## src/rtl/spongent_sponge_ctrl_pkg.sv

```systemverilog
// rtl/spongent_sponge_ctrl_pkg.sv - shared constants, FSM encoding and lane helper for the sponge sequencer
package spongent_sponge_ctrl_pkg;

  localparam int RATE_BYTES = 11;   // bytes absorbed per block
  localparam int STATE_BITS = 264;  // permutation width b
  localparam int HASH_BITS  = 88;   // digest width, fits in one squeeze
  localparam int LANE_W     = $clog2(STATE_BITS);

  localparam logic [7:0] PAD_BYTE = 8'h80;
  localparam logic [3:0] RATE_IDX = 4'(RATE_BYTES);

  typedef enum logic [2:0] {
    IDLE,
    ABSORB,
    PAD,
    PERM,
    DONE
  } fsm_t;

  // Bit offset of rate byte idx inside the state vector.
  function automatic logic [LANE_W-1:0] lane_base(input logic [3:0] idx);
    return LANE_W'({idx, 3'b000});
  endfunction

endpackage

```

## src/rtl/spongent_sponge_ctrl.sv

```systemverilog
// rtl/spongent_sponge_ctrl.sv - sponge-mode absorb/pad/permute/squeeze sequencer for SPONGENT
//  clk, rst            clock, async active-high reset
//  msg_byte/valid/last message byte stream, msg_ready = accept
//  perm_start          one-cycle launch of the external permutation
//  perm_state_in       state handed to the permutation (held while it runs)
//  perm_state_out/done permuted state and its one-cycle completion pulse
//  hash_out/valid/ack  digest, held valid until acknowledged
//  busy                high whenever the sequencer is not idle
module spongent_sponge_ctrl
  import spongent_sponge_ctrl_pkg::*;
(
  input  logic                  clk,
  input  logic                  rst,
  input  logic [7:0]            msg_byte,
  input  logic                  msg_valid,
  input  logic                  msg_last,
  output logic                  msg_ready,
  output logic                  perm_start,
  output logic [STATE_BITS-1:0] perm_state_in,
  input  logic [STATE_BITS-1:0] perm_state_out,
  input  logic                  perm_done,
  output logic [HASH_BITS-1:0]  hash_out,
  output logic                  hash_valid,
  input  logic                  hash_ack,
  output logic                  busy
);

  fsm_t                  fsm, fsm_nxt;
  logic [STATE_BITS-1:0] state, state_nxt;
  logic [3:0]            idx, idx_nxt;
  logic                  final_pend, final_nxt;
  logic                  pad_pend, pad_nxt;
  logic                  perm_issued, issued_nxt;
  logic [HASH_BITS-1:0]  hash_out_nxt;
  logic                  hash_valid_nxt;
  logic [LANE_W-1:0]     lane;

  assign lane          = lane_base(idx);
  assign perm_state_in = state;
  assign busy          = (fsm != IDLE);

  always_ff @(posedge clk or posedge rst) begin
    if (rst) fsm <= IDLE;
    else     fsm <= fsm_nxt;
  end

  // msg_ready is registered from the next state so it is 0 in reset and
  // exactly tracks IDLE/ABSORB afterwards without a reset term in logic.
  always_ff @(posedge clk or posedge rst) begin
    if (rst) begin
      state       <= '0;
      idx         <= '0;
      final_pend  <= 1'b0;
      pad_pend    <= 1'b0;
      perm_issued <= 1'b0;
      hash_out    <= '0;
      hash_valid  <= 1'b0;
      msg_ready   <= 1'b0;
    end else begin
      state       <= state_nxt;
      idx         <= idx_nxt;
      final_pend  <= final_nxt;
      pad_pend    <= pad_nxt;
      perm_issued <= issued_nxt;
      hash_out    <= hash_out_nxt;
      hash_valid  <= hash_valid_nxt;
      msg_ready   <= (fsm_nxt == IDLE) || (fsm_nxt == ABSORB);
    end
  end

  always_comb begin
    fsm_nxt        = fsm;
    state_nxt      = state;
    idx_nxt        = idx;
    final_nxt      = final_pend;
    pad_nxt        = pad_pend;
    issued_nxt     = perm_issued;
    hash_out_nxt   = hash_out;
    hash_valid_nxt = hash_valid;
    perm_start     = 1'b0;

    unique case (fsm)
      IDLE, ABSORB: begin
        if (msg_valid && msg_ready) begin
          state_nxt[lane +: 8] = state[lane +: 8] ^ msg_byte;
          idx_nxt              = idx + 4'd1;
          fsm_nxt              = ABSORB;
          if (idx_nxt == RATE_IDX) begin
            // Full block: permute now; if it was also the last byte the
            // padding goes into a fresh block afterwards.
            fsm_nxt   = PERM;
            final_nxt = 1'b0;
            pad_nxt   = msg_last;
          end else if (msg_last) begin
            fsm_nxt = PAD;
          end
        end
      end

      PAD: begin
        state_nxt[lane +: 8] = state[lane +: 8] ^ PAD_BYTE;
        final_nxt            = 1'b1;
        fsm_nxt              = PERM;
      end

      PERM: begin
        perm_start = !perm_issued;
        issued_nxt = 1'b1;
        // perm_done may coincide with perm_start for a zero-wait core.
        if (perm_done) begin
          state_nxt  = perm_state_out;
          idx_nxt    = '0;
          issued_nxt = 1'b0;
          if (final_pend) begin
            fsm_nxt        = DONE;
            hash_out_nxt   = perm_state_out[HASH_BITS-1:0];
            hash_valid_nxt = 1'b1;
          end else if (pad_pend) begin
            pad_nxt = 1'b0;
            fsm_nxt = PAD;
          end else begin
            fsm_nxt = ABSORB;
          end
        end
      end

      DONE: begin
        if (hash_ack) begin
          hash_valid_nxt = 1'b0;
          state_nxt      = '0;
          final_nxt      = 1'b0;
          fsm_nxt        = IDLE;
        end
      end

      default: fsm_nxt = IDLE;
    endcase
  end

endmodule

```

## config.mk

```make
export PLATFORM = asap7
export DESIGN_NAME = spongent_sponge_ctrl
export DESIGN_NICKNAME = d
export VERILOG_FILES = /design/src/rtl/spongent_sponge_ctrl_pkg.sv /design/src/rtl/spongent_sponge_ctrl.sv
export SDC_FILE = /design/constraint.sdc
export NUM_CORES = 1
export LEC_CHECK = 0
export BUFFER_PORTS_ARGS = -buffer_cell BUFx2_ASAP7_75t_R
export CAP_MARGIN = 10
export CORE_MARGIN = 0.75
export CORE_UTILIZATION = 49
export CORNER = WC
export CTS_CLUSTER_SIZE = 12
export DETAILED_ROUTE_END_ITERATION = 10
export GPL_TIMING_DRIVEN = 0
export HOLD_SLACK_MARGIN = 2.0
export PLACE_DENSITY = 0.87
export SLEW_MARGIN = 20
export SYNTH_ARGS = -nofsm -noshare
export SYNTH_HDL_FRONTEND = slang
export SYNTH_SLANG_ARGS = --single-unit
```

## constraint.sdc

```tcl
# times in ps, capacitances in fF
create_clock -name clk -period 2000 [get_ports clk]
set_clock_uncertainty 15 [all_clocks]
set_input_delay 300 -clock clk [delete_from_list [all_inputs] [get_ports clk]]
set_output_delay 300 -clock clk [all_outputs]
set_load 0.5 [all_outputs]
```

==> impl_summary.log, run 1 <==
INFO  metric initial_core_util = 49.4%
INFO  metric largest_fanout_of_any_net_on_the_critical_path = 10
INFO  metric timing.critical_path.from_type = flip-flop
INFO  metric cts_root_buf = BUFx8
INFO  metric cpMostUsedCell = BUFx2
INFO  metric die_width = ~25 µm
INFO  metric cp_num_buf_inv = 5
INFO  metric overall_overflow_remaining_after_global_route = 0
INFO  metric via_count_of_the_first_global_routing_pass = 22600
INFO  metric p_leak = about 3700 nW
INFO  metric h-tree-depth = 2
INFO  metric post_cts_setup_buffers = 0
INFO  metric drive_above_1_share = between 40% and 50%
INFO  metric finalCoreUtilization = around 64%
INFO  metric rr_startpoint = idx[0]
INFO  metric grt_pass1_wl = around 14000 µm
INFO  metric fin_worst_hold_slack = 73.2 ps
INFO  metric tritoncts_clock_tree = done
INFO  metric areaGrowthSynthToFinish = 29.5%
INFO  metric design_area = 362 µm²
INFO  metric post_route_total_power = 1.04 mW
INFO  metric synth-main-ff-cell = DFFASRHQNx1
INFO  metric insertedDiodeCount = 0
INFO  metric post-dp-hpwl = 7830 µm
INFO  metric timing.critical_path.max_delay_family = buffers and inverters
INFO  metric io-pin-count = 634
INFO  metric min_period_over_period = 42.9%
INFO  metric drt-initial-drc-count = between 800 and 900
INFO  metric post_synth_inst_count = between 1500 and 2000
INFO  metric hold_violations = 0
INFO  metric grt_max_degree = 48
INFO  metric critPathCaptureType = primary output
INFO  metric final.min_clock_period = 859 ps
INFO  metric synth_seq_area_share = between 40% and 50%
INFO  metric status = complete, no violations
INFO  metric setup_viol = 0
INFO  metric place.gp.congestion = roughly 0.66
INFO  metric design.core.area = 567 µm²
INFO  metric leading_cell_type_in_the_layout_fill_and_taps_excluded = BUFx2
INFO  metric required_time_worst_endpoint = 1685 ps
INFO  metric deepest_clock_path_buffer_count = 3
INFO  metric syn_area = around 280 µm²
INFO  metric via_per_inst = 8.07
INFO  metric rows = 88
INFO  metric worst_skew_pair.late_latency = 133 ps
INFO  metric routed_wirelength = 9840 µm
INFO  metric hold_buffers = 0
INFO  metric wire_per_inst = 3.10 µm
INFO  metric achievable-frequency = roughly 1200 MHz
INFO  metric setup_ws = 1141 ps
INFO  metric worst_hold_path_type = flip-flop to flip-flop
INFO  metric m4WireLength = about 1900 µm
INFO  metric worst_setup_path_category = flip-flop to primary output
INFO  metric timing.max_slew.rel_slack = 35.3%
INFO  metric maxCapViolations = 0
INFO  metric cts-buffers-inserted = 36
INFO  metric hold_path.startpoint = hash_valid
INFO  metric global_route.usage.total = 17.7%
INFO  metric worstMarginPinSlew = around 210 ps
INFO  metric worst_setup_hold_path_clk_slew = 17 ps
INFO  metric dr_total_vias = between 20000 and 30000
INFO  metric grt_setup_unrepaired = no
INFO  metric routed-wl-m3 = between 4000 and 5000 µm
INFO  metric preCtsSetupSlack = 1219 ps
INFO  metric die-height = between 20 and 30 µm
INFO  metric design.final.nets = roughly 3300
INFO  metric worst_ir_drop_vdd = about 1.2 mV
INFO  metric critical_path_cell_sequence = BUFx3, INVx1, AND3x1, BUFx2, BUFx2, AND2x2, BUFx2
INFO  metric power_per_cell_area = 2870 nW/µm²
INFO  metric r2r_slack = 1340 ps
INFO  metric cts.repair.resized = 0
INFO  metric yosys.cell_types.count = 43
INFO  metric critPathSlowestCell = DFFASRHQNx1
INFO  metric dpl_cell_area = 350 µm²
INFO  metric placedCellCount = about 3100
INFO  metric remaining_drc_errors = 0
INFO  metric worstSetupStartpoint = fsm[1]
INFO  metric ys_ff_latch = 364
INFO  metric drt_first_pass_iters = 7
INFO  metric drtAntennaViolNets = 0
INFO  metric synth-async-reset-ratio = 100%
INFO  metric cpPeakStageDelay = 85 ps
INFO  metric final_cell_mix = BUFx2, INVx1, DFFASRHQNx1, TIEHIx1, AO21x1
INFO  metric die_area = 645 µm²
INFO  metric synth.avg_cell_area = about 0.14 µm²
INFO  metric routedLengthm2 = 2620 µm
INFO  metric setup_tns = 0 ps
INFO  metric report.final.slew_viol_count = 0
INFO  metric numClockSinks = 364
INFO  metric finish.cell_count_without_fillers = 3176
INFO  metric port-buffer-count = 633
INFO  metric synth.yosys.warnings = 1
INFO  metric arrival_time_at_the_worst_endpoint = 544 ps
## Yosys cell counts, types with 7 or more instances
master	number	share of area (%)
OR3x1	27	0.84
AND2x2	47	1.5
AO222x2	88	5.5
OAI21x1	12	0.50
OR2x2	16	0.50
AND3x1	57	1.8
AO31x2	11	0.92
NOR2x1	24	0.75
BUFx2	253	6.6
OA21x2	117	4.3
BUFx3	24	0.75
AO21x1	153	4.8
OA22x2	7	0.36
INVx1	376	5.9
NAND2x1	85	2.7
AO221x1	26	1.4
AO32x1	149	6.2
DFFASRHQNx1	364	49
OA211x2	60	2.5
## sequential cells by signal, summed over array words and instances, names as in the netlist, 3 cells and up
register       count
hash_out          88
idx                4
fsm                3
perm_state_in    264
## where the power goes
part	total, mW	internal [mW]	leakage [nW]	switching (mW)
sequential	0.289	0.258	820	0.0297
combinational	0.591	0.287	2580	0.301
clock	0.161	0.0954	256	0.0652
total	1.04	0.641	3660	0.396
## area by class of cell
type                       instances  area, µm²
clock buffer                      38       11.5
fill                            2685        205
sequential                       364        138
timing repair buffer             642       49.3
clock inverter                     2      0.700
buffer                           286       21.9
multi-input combinational        926        104
inverter                         378       16.6
tie                              364       15.9
tap                              176       5.13
## routing by layer
layer,share of wire (%),vias up,global-route usage (%)
M7,0,-,0
M3,46,3291,34.3
M5,8.1,26,7.83
M1,-,8403,-
M4,20,664,8.55
M2,27,13200,37.1
M6,0.26,8,0.236
## logic make-up after synthesis
group / count (synthesis) / share of synthesized area [%]
AO/OA/AOI/OAI: 647 / 27.9
flip-flops: 364 / 49.3
buffers and inverters: 664 / 13.7
other: 1 / 0.0156
AND/OR/NAND/NOR: 273 / 8.76
XOR/XNOR: 6 / 0.344
## path summary, 6_finish.rpt
check / end / cells after the start
setup / recovery: perm_start / 7
hold / removal: hash_valid / 1
setup reg to reg: perm_state_in[69] / 9
hold reg to reg: hash_valid / 1
max in group asynchronous: perm_state_in[159] / 6
min in group asynchronous: hash_out[38] / 2
Power figures use the tool's default switching activity.
==> run 2, diff against run 1 <==
--- a/config.mk
+++ b/config.mk
@@ -8,13 +8,13 @@
 export BUFFER_PORTS_ARGS = -buffer_cell BUFx2_ASAP7_75t_R
 export CAP_MARGIN = 10
 export CORE_MARGIN = 0.75
-export CORE_UTILIZATION = 49
+export CORE_UTILIZATION = 50
 export CORNER = WC
 export CTS_CLUSTER_SIZE = 12
 export DETAILED_ROUTE_END_ITERATION = 10
 export GPL_TIMING_DRIVEN = 0
 export HOLD_SLACK_MARGIN = 2.0
-export PLACE_DENSITY = 0.87
+export PLACE_DENSITY = 0.86
 export SLEW_MARGIN = 20
 export SYNTH_ARGS = -nofsm -noshare
 export SYNTH_HDL_FRONTEND = slang
==> constraint.sdc (replaced) <==
# times in ps, capacitances in fF
create_clock -name clk -period 880 [get_ports clk]
set_clock_uncertainty 15 [all_clocks]
set_input_delay 132 -clock clk [delete_from_list [all_inputs] [get_ports clk]]
set_output_delay 132 -clock clk [all_outputs]
set_load 0.5 [all_outputs]
==> run 2 against run 1 <==
Net effect: wire length decreased by 0.18%; critical path type unchanged; non-clock buffer count decreased by 3; power increased by 130%; global-route usage increased by 0.28 points; largest power group unchanged; first-iteration DRC count increased by 9.9%.
==> impl_summary.log, run 2 (synthesis results as in run 1) <==
INFO  metric report.final.slew_viol_count = 0 (unchanged)
INFO  metric insertedDiodeCount = 0 (unchanged)
INFO  metric pwr-share-comb = 56.7% (about the same)
INFO  metric port-buffer-count = 633 (unchanged)
INFO  metric via_count_of_the_first_global_routing_pass = 22700 (+0.55%)
INFO  metric initial_core_util = 50.4% (+1.0 points)
INFO  metric die_area = 633 µm² (-1.9%)
INFO  metric post_cts_setup_buffers = 0 (unchanged)
INFO  metric hold_violations = 0 (unchanged)
INFO  metric drtAntennaViolNets = 0 (unchanged)
INFO  metric routedLengthm2 = 2680 µm (+2.5%)
INFO  metric numClockSinks = 364 (unchanged)
INFO  metric global_route.usage.total = 18.0% (+0.28 points)
INFO  metric p_leak = 3640 nW (-0.47%)
INFO  metric final.min_clock_period = ~700 ps
INFO  metric grt_max_degree = 77 (+60%)
INFO  metric grt_setup_unrepaired = no
INFO  metric areaGrowthSynthToFinish = 29.2%
INFO  metric timing.critical_path.from_type = flip-flop
INFO  metric drive_above_1_share = 44.5% (-0.055 points)
INFO  metric min_period_over_period = between 70 and 80%
INFO  metric multi_input_area = 104 µm² (unchanged)
INFO  metric cell_internal_pwr = 1.46 mW (+130%)
INFO  metric dr_total_vias = 25600 (-0.15%)
INFO  metric m4WireLength = 1910 µm (-0.68%)
INFO  metric grt_pass1_wl = 13900 µm (+0.67%)
INFO  metric overall_overflow_remaining_after_global_route = 0 (unchanged)
INFO  metric drt-initial-drc-count = 885 (+9.9%)
INFO  metric remaining_drc_errors = 0 (unchanged)
INFO  metric fin_worst_hold_slack = 9.62 ps (-63.6 ps)
INFO  metric cts_root_buf = BUFx8
INFO  metric cts-buffers-inserted = 36 (unchanged)
INFO  metric worst_setup_path_category = flip-flop to primary output
INFO  metric achievable-frequency = between 1000 and 1500 MHz
INFO  metric timing.max_slew.rel_slack = 35.4% (+0.088 points)
INFO  metric status = complete, no violations
INFO  metric sw_frac_of_total = 38.2% (+0.19 points)
INFO  metric worstMarginPinSlew = 207 ps (-0.281 ps)
INFO  metric sequential_cell_area = 138 µm² (unchanged)
INFO  metric via_per_inst = 8.07 (about the same)
INFO  metric deepest_clock_path_buffer_count = 3 (unchanged)
INFO  metric share_clk_of_total_power = 15.5% (about the same)
INFO  metric die-height = 25.2 µm (-0.94%)
INFO  metric worst_hold_path_type = input port to asynchronous set/reset pin
INFO  metric io-pin-count = 634 (unchanged)
INFO  metric h-tree-depth = 2 (unchanged)
INFO  metric routed_wirelength = 9820 µm (-0.18%)
INFO  metric place.gp.congestion = 0.670 (+2.0%)
INFO  metric routed-wl-m3 = 4500 µm (+0.58%)
INFO  metric leading_cell_type_in_the_layout_fill_and_taps_excluded = BUFx2
INFO  metric required_time_worst_endpoint = 733 ps (-952 ps)
INFO  metric topRoutingLayerUsed = M7
INFO  metric setup_viol = 0 (unchanged)
INFO  metric setup_tns = 0 ps (unchanged)
INFO  metric power_per_cell_area = 6530 nW/µm² (+130%)
INFO  metric worst_skew_pair.late_latency = 132 ps (about the same)
INFO  metric die_width = 25.2 µm (-0.94%)
INFO  metric rows = 87 (-1.1%)
INFO  metric reg_power_share = 27.8% (about the same)
INFO  metric worst_setup_hold_path_clk_slew = 17 ps (about the same)
INFO  metric largest_fanout_of_any_net_on_the_critical_path = 10 (unchanged)
INFO  metric fillers = 2708 (+0.86%)
INFO  metric power_switching = 0.904 mW (+130%)
INFO  metric arrival_time_at_the_worst_endpoint = 553 ps (+10 ps)
INFO  metric tritoncts_clock_tree = done
INFO  metric critPathCaptureType = primary output
INFO  metric maxCapViolations = 0 (unchanged)
INFO  metric drt_first_pass_iters = 5 (-2)
INFO  metric worst_ir_drop_vdd = 2.59 mV (+110%)
INFO  metric largest_register_ff_count = 264 (unchanged)
INFO  metric post_route_total_power = 2.36 mW (+130%)
INFO  metric wire_per_inst = 3.10 µm (about the same)
INFO  metric design.final.nets = 3273 (-0.092%)
INFO  metric post-dp-hpwl = 7790 µm (-0.59%)
INFO  metric design.core.area = 556 µm² (-2.0%)
INFO  metric final_cell_mix = BUFx2, INVx1, DFFASRHQNx1, TIEHIx1, AO21x1
[run 2: cell types whose count changed in the layout (fill, tap and decap cells not counted), sizes merged]
| cell | before | now |
|---|---|---|
| BUF | 966 | 963 |
[run 2: cell type report]
| cell class | count | area share, % |
|---|---|---|
| clock buffers | 38 | 3.17 |
| repair buffers | 639 | 13.4 |
| inverters | 378 | 4.62 |
| flip-flops and latches | 364 | 38.2 |
| plain buffers | 286 | 6.04 |
| clock inverters | 2 | 0.194 |
| well taps | 174 | 1.40 |
| multi-input cells | 926 | 28.6 |
| tie cells | 364 | 4.40 |
[run 2: worst paths after layout]
path / from / to / slack (ps) / cells past startpoint
worst max-delay path: fsm[0] / perm_start / 180 / 6
worst min-delay path: rst / hash_out[37] / 10 / 2
worst max register to register: idx[0] / perm_state_in[9] / 212 / 9
worst min register to register: hash_valid / hash_valid / 71 / 1
max in group asynchronous: rst / perm_state_in[164] / 591 / 4
min in group clk: perm_state_out[13] / hash_out[13] / 23 / 2
[run 2: layer usage]
layer / global-route usage, % / up-vias
M1: - / 8397
M2: 38.4 / 13300
M3: 35.0 / 3203
M4: 8.17 / 658
M5: 7.44 / 21
M6: 0.248 / 8
M7: 0 / -
[run 2: stage by stage]
| stage | instances | worst slack (ps) | utilization, % | cell area [µm²] |
|---|---|---|---|---|
| after floorplan | 2318 | 157 | - | 296 |
| after global placement | 3125 | -58.5 | 62.5 | 347 |
| after detailed placement | 3130 | 237 | 62.9 | 349 |
| after CTS | 3171 | 177 | 65.1 | 362 |
| after global routing | 3171 | 152 | 65.1 | 362 |
| final | 3171 | 180 | 65.1 | 362 |
[run 2: worst max-delay path, cell delays in order, from the launching register on]
cell         delay [ps]
DFFASRHQNx1         105
INVx1                60
AND3x1               60
BUFx2                62
BUFx2                64
AND2x2               40
BUFx2                26
[run 2: timing repair]
action	4_1_cts	5_1_grt
hold endpoints to repair	1	0
hold buffers	1	0
gates resized for setup	0	0
[run 2: power groups by stage]
stage	sequential, mW	clock (mW)	combinational [mW]
after floorplan	0.649	0	0.924
after global placement	0.661	0	1.29
after detailed placement	0.661	0	1.31
after CTS	0.655	0.365	1.32
after global routing	0.662	0.378	1.38
final	0.656	0.367	1.34
==> run 3, diff against run 2 <==
--- a/config.mk
+++ b/config.mk
@@ -8,13 +8,13 @@
 export BUFFER_PORTS_ARGS = -buffer_cell BUFx2_ASAP7_75t_R
 export CAP_MARGIN = 10
 export CORE_MARGIN = 0.75
-export CORE_UTILIZATION = 50
+export CORE_UTILIZATION = 49
 export CORNER = WC
 export CTS_CLUSTER_SIZE = 12
 export DETAILED_ROUTE_END_ITERATION = 10
 export GPL_TIMING_DRIVEN = 0
 export HOLD_SLACK_MARGIN = 2.0
-export PLACE_DENSITY = 0.86
+export PLACE_DENSITY = 0.87
 export SLEW_MARGIN = 20
 export SYNTH_ARGS = -nofsm -noshare
 export SYNTH_HDL_FRONTEND = slang
==> constraint.sdc (replaced) <==
# times in ps, capacitances in fF
create_clock -name clk -period 640 [get_ports clk]
set_clock_uncertainty 15 [all_clocks]
set_input_delay 96 -clock clk [delete_from_list [all_inputs] [get_ports clk]]
set_output_delay 96 -clock clk [all_outputs]
set_load 0.5 [all_outputs]
==> run 3 against run 2 <==
Net effect: sequential share of layout area down 0.80 points; power up 37%; clock power up 33%; setup slack worse by 180 ps; utilization about the same; design area up 2.1%; flip-flop and latch count unchanged; combinational power up 39%; sequential power up 38%; wire length up 2.0%; count of clock-buffer cells in the layout down 1; critical path depth up 4; largest cell class unchanged.
==> impl_summary.log, run 3 (synthesis results as in run 1) <==
INFO  metric status = complete, no violations
INFO  metric worst_hold_path_type = input port to asynchronous set/reset pin
INFO  metric remaining_drc_errors = 0 (unchanged)
INFO  metric drtAntennaViolNets = 0 (unchanged)
INFO  metric power_per_cell_area = 8790 nW/µm² (+35%)
INFO  metric global_route.usage.total = 18.1% (+0.058 points)
INFO  metric h-tree-depth = 2 (unchanged)
INFO  metric areaGrowthSynthToFinish = 31.9%
INFO  metric arrival_time_at_the_worst_endpoint = 711 ps (+158 ps)
INFO  metric p_leak = 3740 nW (+2.6%)
INFO  metric final_cell_mix = BUFx2, INVx1, DFFASRHQNx1, TIEHIx1, AO21x1
INFO  metric worst_skew_pair.late_latency = 130 ps (-2 ps)
INFO  metric routed-wl-m3 = 4610 µm (+2.4%)
INFO  metric report.final.slew_viol_count = 0 (unchanged)
INFO  metric cts-buffers-inserted = 36 (unchanged)
INFO  metric worst_r2r_path_depth = 10 (+1)
INFO  metric grt_setup_unrepaired = no
INFO  metric setup_tns = 0 ps (unchanged)
INFO  metric dr_total_vias = 26300 (+2.8%)
INFO  metric worst_ir_drop_vdd = 3.39 mV (+31%)
INFO  metric initial_core_util = 49.4% (-1.0 points)
INFO  metric worst_setup_path_category = flip-flop to flip-flop
INFO  metric achievable-frequency = around 1600 MHz
INFO  metric design.core.area = 567 µm² (+2.1%)
INFO  metric place.gp.congestion = 0.667 (-0.49%)
INFO  metric via_count_of_the_first_global_routing_pass = 23500 (+3.6%)
INFO  metric routed_wirelength = 10000 µm (+2.0%)
INFO  metric timing.max_slew.rel_slack = 27.9% (-7.5 points)
INFO  metric port-buffer-count = 633 (unchanged)
INFO  metric largest_fanout_of_any_net_on_the_critical_path = 10 (unchanged)
INFO  metric worstMarginPinSlew = 231 ps (+24.0 ps)
INFO  metric drt_first_pass_iters = 4 (-1)
INFO  metric worst_setup_hold_path_clk_slew = 19 ps (about the same)
INFO  metric timing.critical_path.from_type = flip-flop
INFO  metric rr_startpoint = idx[1]
INFO  metric rows = 88 (+1.1%)
INFO  metric drive_above_1_share = 46.7% (+2.1 points)
INFO  metric via_per_inst = 8.00 (-0.84%)
INFO  metric deepest_clock_path_buffer_count = 3 (unchanged)
INFO  metric design.final.nets = 3390 (+3.6%)
INFO  metric grt_max_degree = 90 (+17%)
INFO  metric insertedDiodeCount = 0 (unchanged)
INFO  metric drt-initial-drc-count = 826 (-6.7%)
INFO  metric m4WireLength = 1890 µm (-0.94%)
INFO  metric maxCapViolations = 0 (unchanged)
INFO  metric tritoncts_clock_tree = done
INFO  metric final.min_clock_period = 638 ps
INFO  metric post_cts_setup_buffers = 0 (unchanged)
INFO  metric die_width = 25.4 µm (+0.95%)
INFO  metric post_route_total_power = 3.25 mW (+37%)
INFO  metric grt_pass1_wl = 14200 µm (+2.0%)
INFO  metric worst_r2r_endpoint = perm_state_in[73]
INFO  metric hold_violations = 0 (unchanged)
INFO  metric die_area = 645 µm² (+1.9%)
INFO  metric largest_register_ff_count = 264 (unchanged)
INFO  metric r2r_slack = 2 ps (-211 ps)
INFO  metric leading_cell_type_in_the_layout_fill_and_taps_excluded = BUFx2
INFO  metric routedLengthm2 = 2730 µm (+1.6%)
INFO  metric critPathCaptureType = flip-flop
INFO  metric overall_overflow_remaining_after_global_route = 0 (unchanged)
INFO  metric min_period_over_period = around 100%
INFO  metric required_time_worst_endpoint = 713 ps (-20 ps)
INFO  metric post-dp-hpwl = 7760 µm (-0.28%)
INFO  metric io-pin-count = 634 (unchanged)
INFO  metric cts_root_buf = BUFx8
INFO  metric setup_viol = 0 (unchanged)
INFO  metric wire_per_inst = 3.04 µm (-1.7%)
INFO  metric numClockSinks = 364 (unchanged)
INFO  metric die-height = 25.4 µm (+0.95%)
-- run 3: cell types whose count changed in the layout (fill, tap and decap cells not counted), moves of 2 or more --
cell	before	now
INVx2	2	4
BUFx3	24	21
BUFx2	887	1003
INVx1	375	373
BUFx4f	4	9
-- run 3: worst max-delay path, cell delays in order, from the launching register on --
cell and delay (ps):
DFFASRHQNx1 93, BUFx6f 43, BUFx12f 34, BUFx3 41, OA211x2 52, AO21x1 40, AO21x1 41, AO21x1 37
XOR2x2 80, BUFx4f 62, AO221x1 49
-- run 3: metal layers --
| layer | GRT usage, % | share of wire, % | vias up |
|---|---|---|---|
| M1 | - | - | 8629 |
| M2 | 38.1 | 27 | 13800 |
| M3 | 35.2 | 46 | 3257 |
| M4 | 8.49 | 19 | 640 |
| M5 | 7.47 | 7.6 | 12 |
| M6 | 0.422 | 0.27 | 8 |
| M7 | 0 | 0 | - |
-- run 3: layout make-up --
class                      instances  area [µm²]
fill                            2660         198
sequential                       364         138
multi-input combinational        926         104
timing repair buffer             757        56.6
buffer                           285        22.0
inverter                         378        16.8
tie                              364        15.9
clock buffer                      37        11.1
tap                              176        5.13
clock inverter                     1       0.321
-- run 3: worst max-delay path by stage --
stage	endpoint	slack, ps	start	cells past startpoint
after floorplan	perm_state_in[48]	93	idx[1]	10
after global placement	perm_state_in[126]	-84	rst	2
after detailed placement	perm_state_in[73]	1	idx[0]	9
after CTS	perm_state_in[41]	6	idx[1]	10
after global routing	perm_state_in[78]	0.3	idx[0]	9
final	perm_state_in[73]	2	idx[1]	10
-- run 3: repair_timing --
| item | 4_1_cts | 5_1_grt |
|---|---|---|
| hold buffers | 119 | 1 |
| endpoints found under the hold margin | 199 | 1 |
| resized for setup | 2 | 7 |
| setup endpoints to repair | 31 | 30 |
-- run 3: metrics by stage --
step / utilization [%] / hold slack, ps / std cells / area [µm²] / setup WS [ps]
2_1_floorplan: - / 65.8 / 2318 / 296 / 92.6
3_3_place_gp: 61.2 / 71.8 / 3127 / 347 / -84.1
3_5_place_dp: 61.6 / 73.4 / 3131 / 349 / 1.40
4_1_cts: 65.1 / 4.93 / 3287 / 369 / 5.94
5_1_grt: 65.1 / 4.59 / 3288 / 369 / 0.299
6_report: 65.1 / 8.90 / 3288 / 369 / 1.82
-- run 3: report_power, final --
group / total [mW] / leakage, nW / internal, mW / switching (mW)
clock network: 0.487 / 245 / 0.288 / 0.199
registers: 0.902 / 820 / 0.808 / 0.0938
logic: 1.86 / 2670 / 0.906 / 0.951
total: 3.25 / 3740 / 2.00 / 1.24
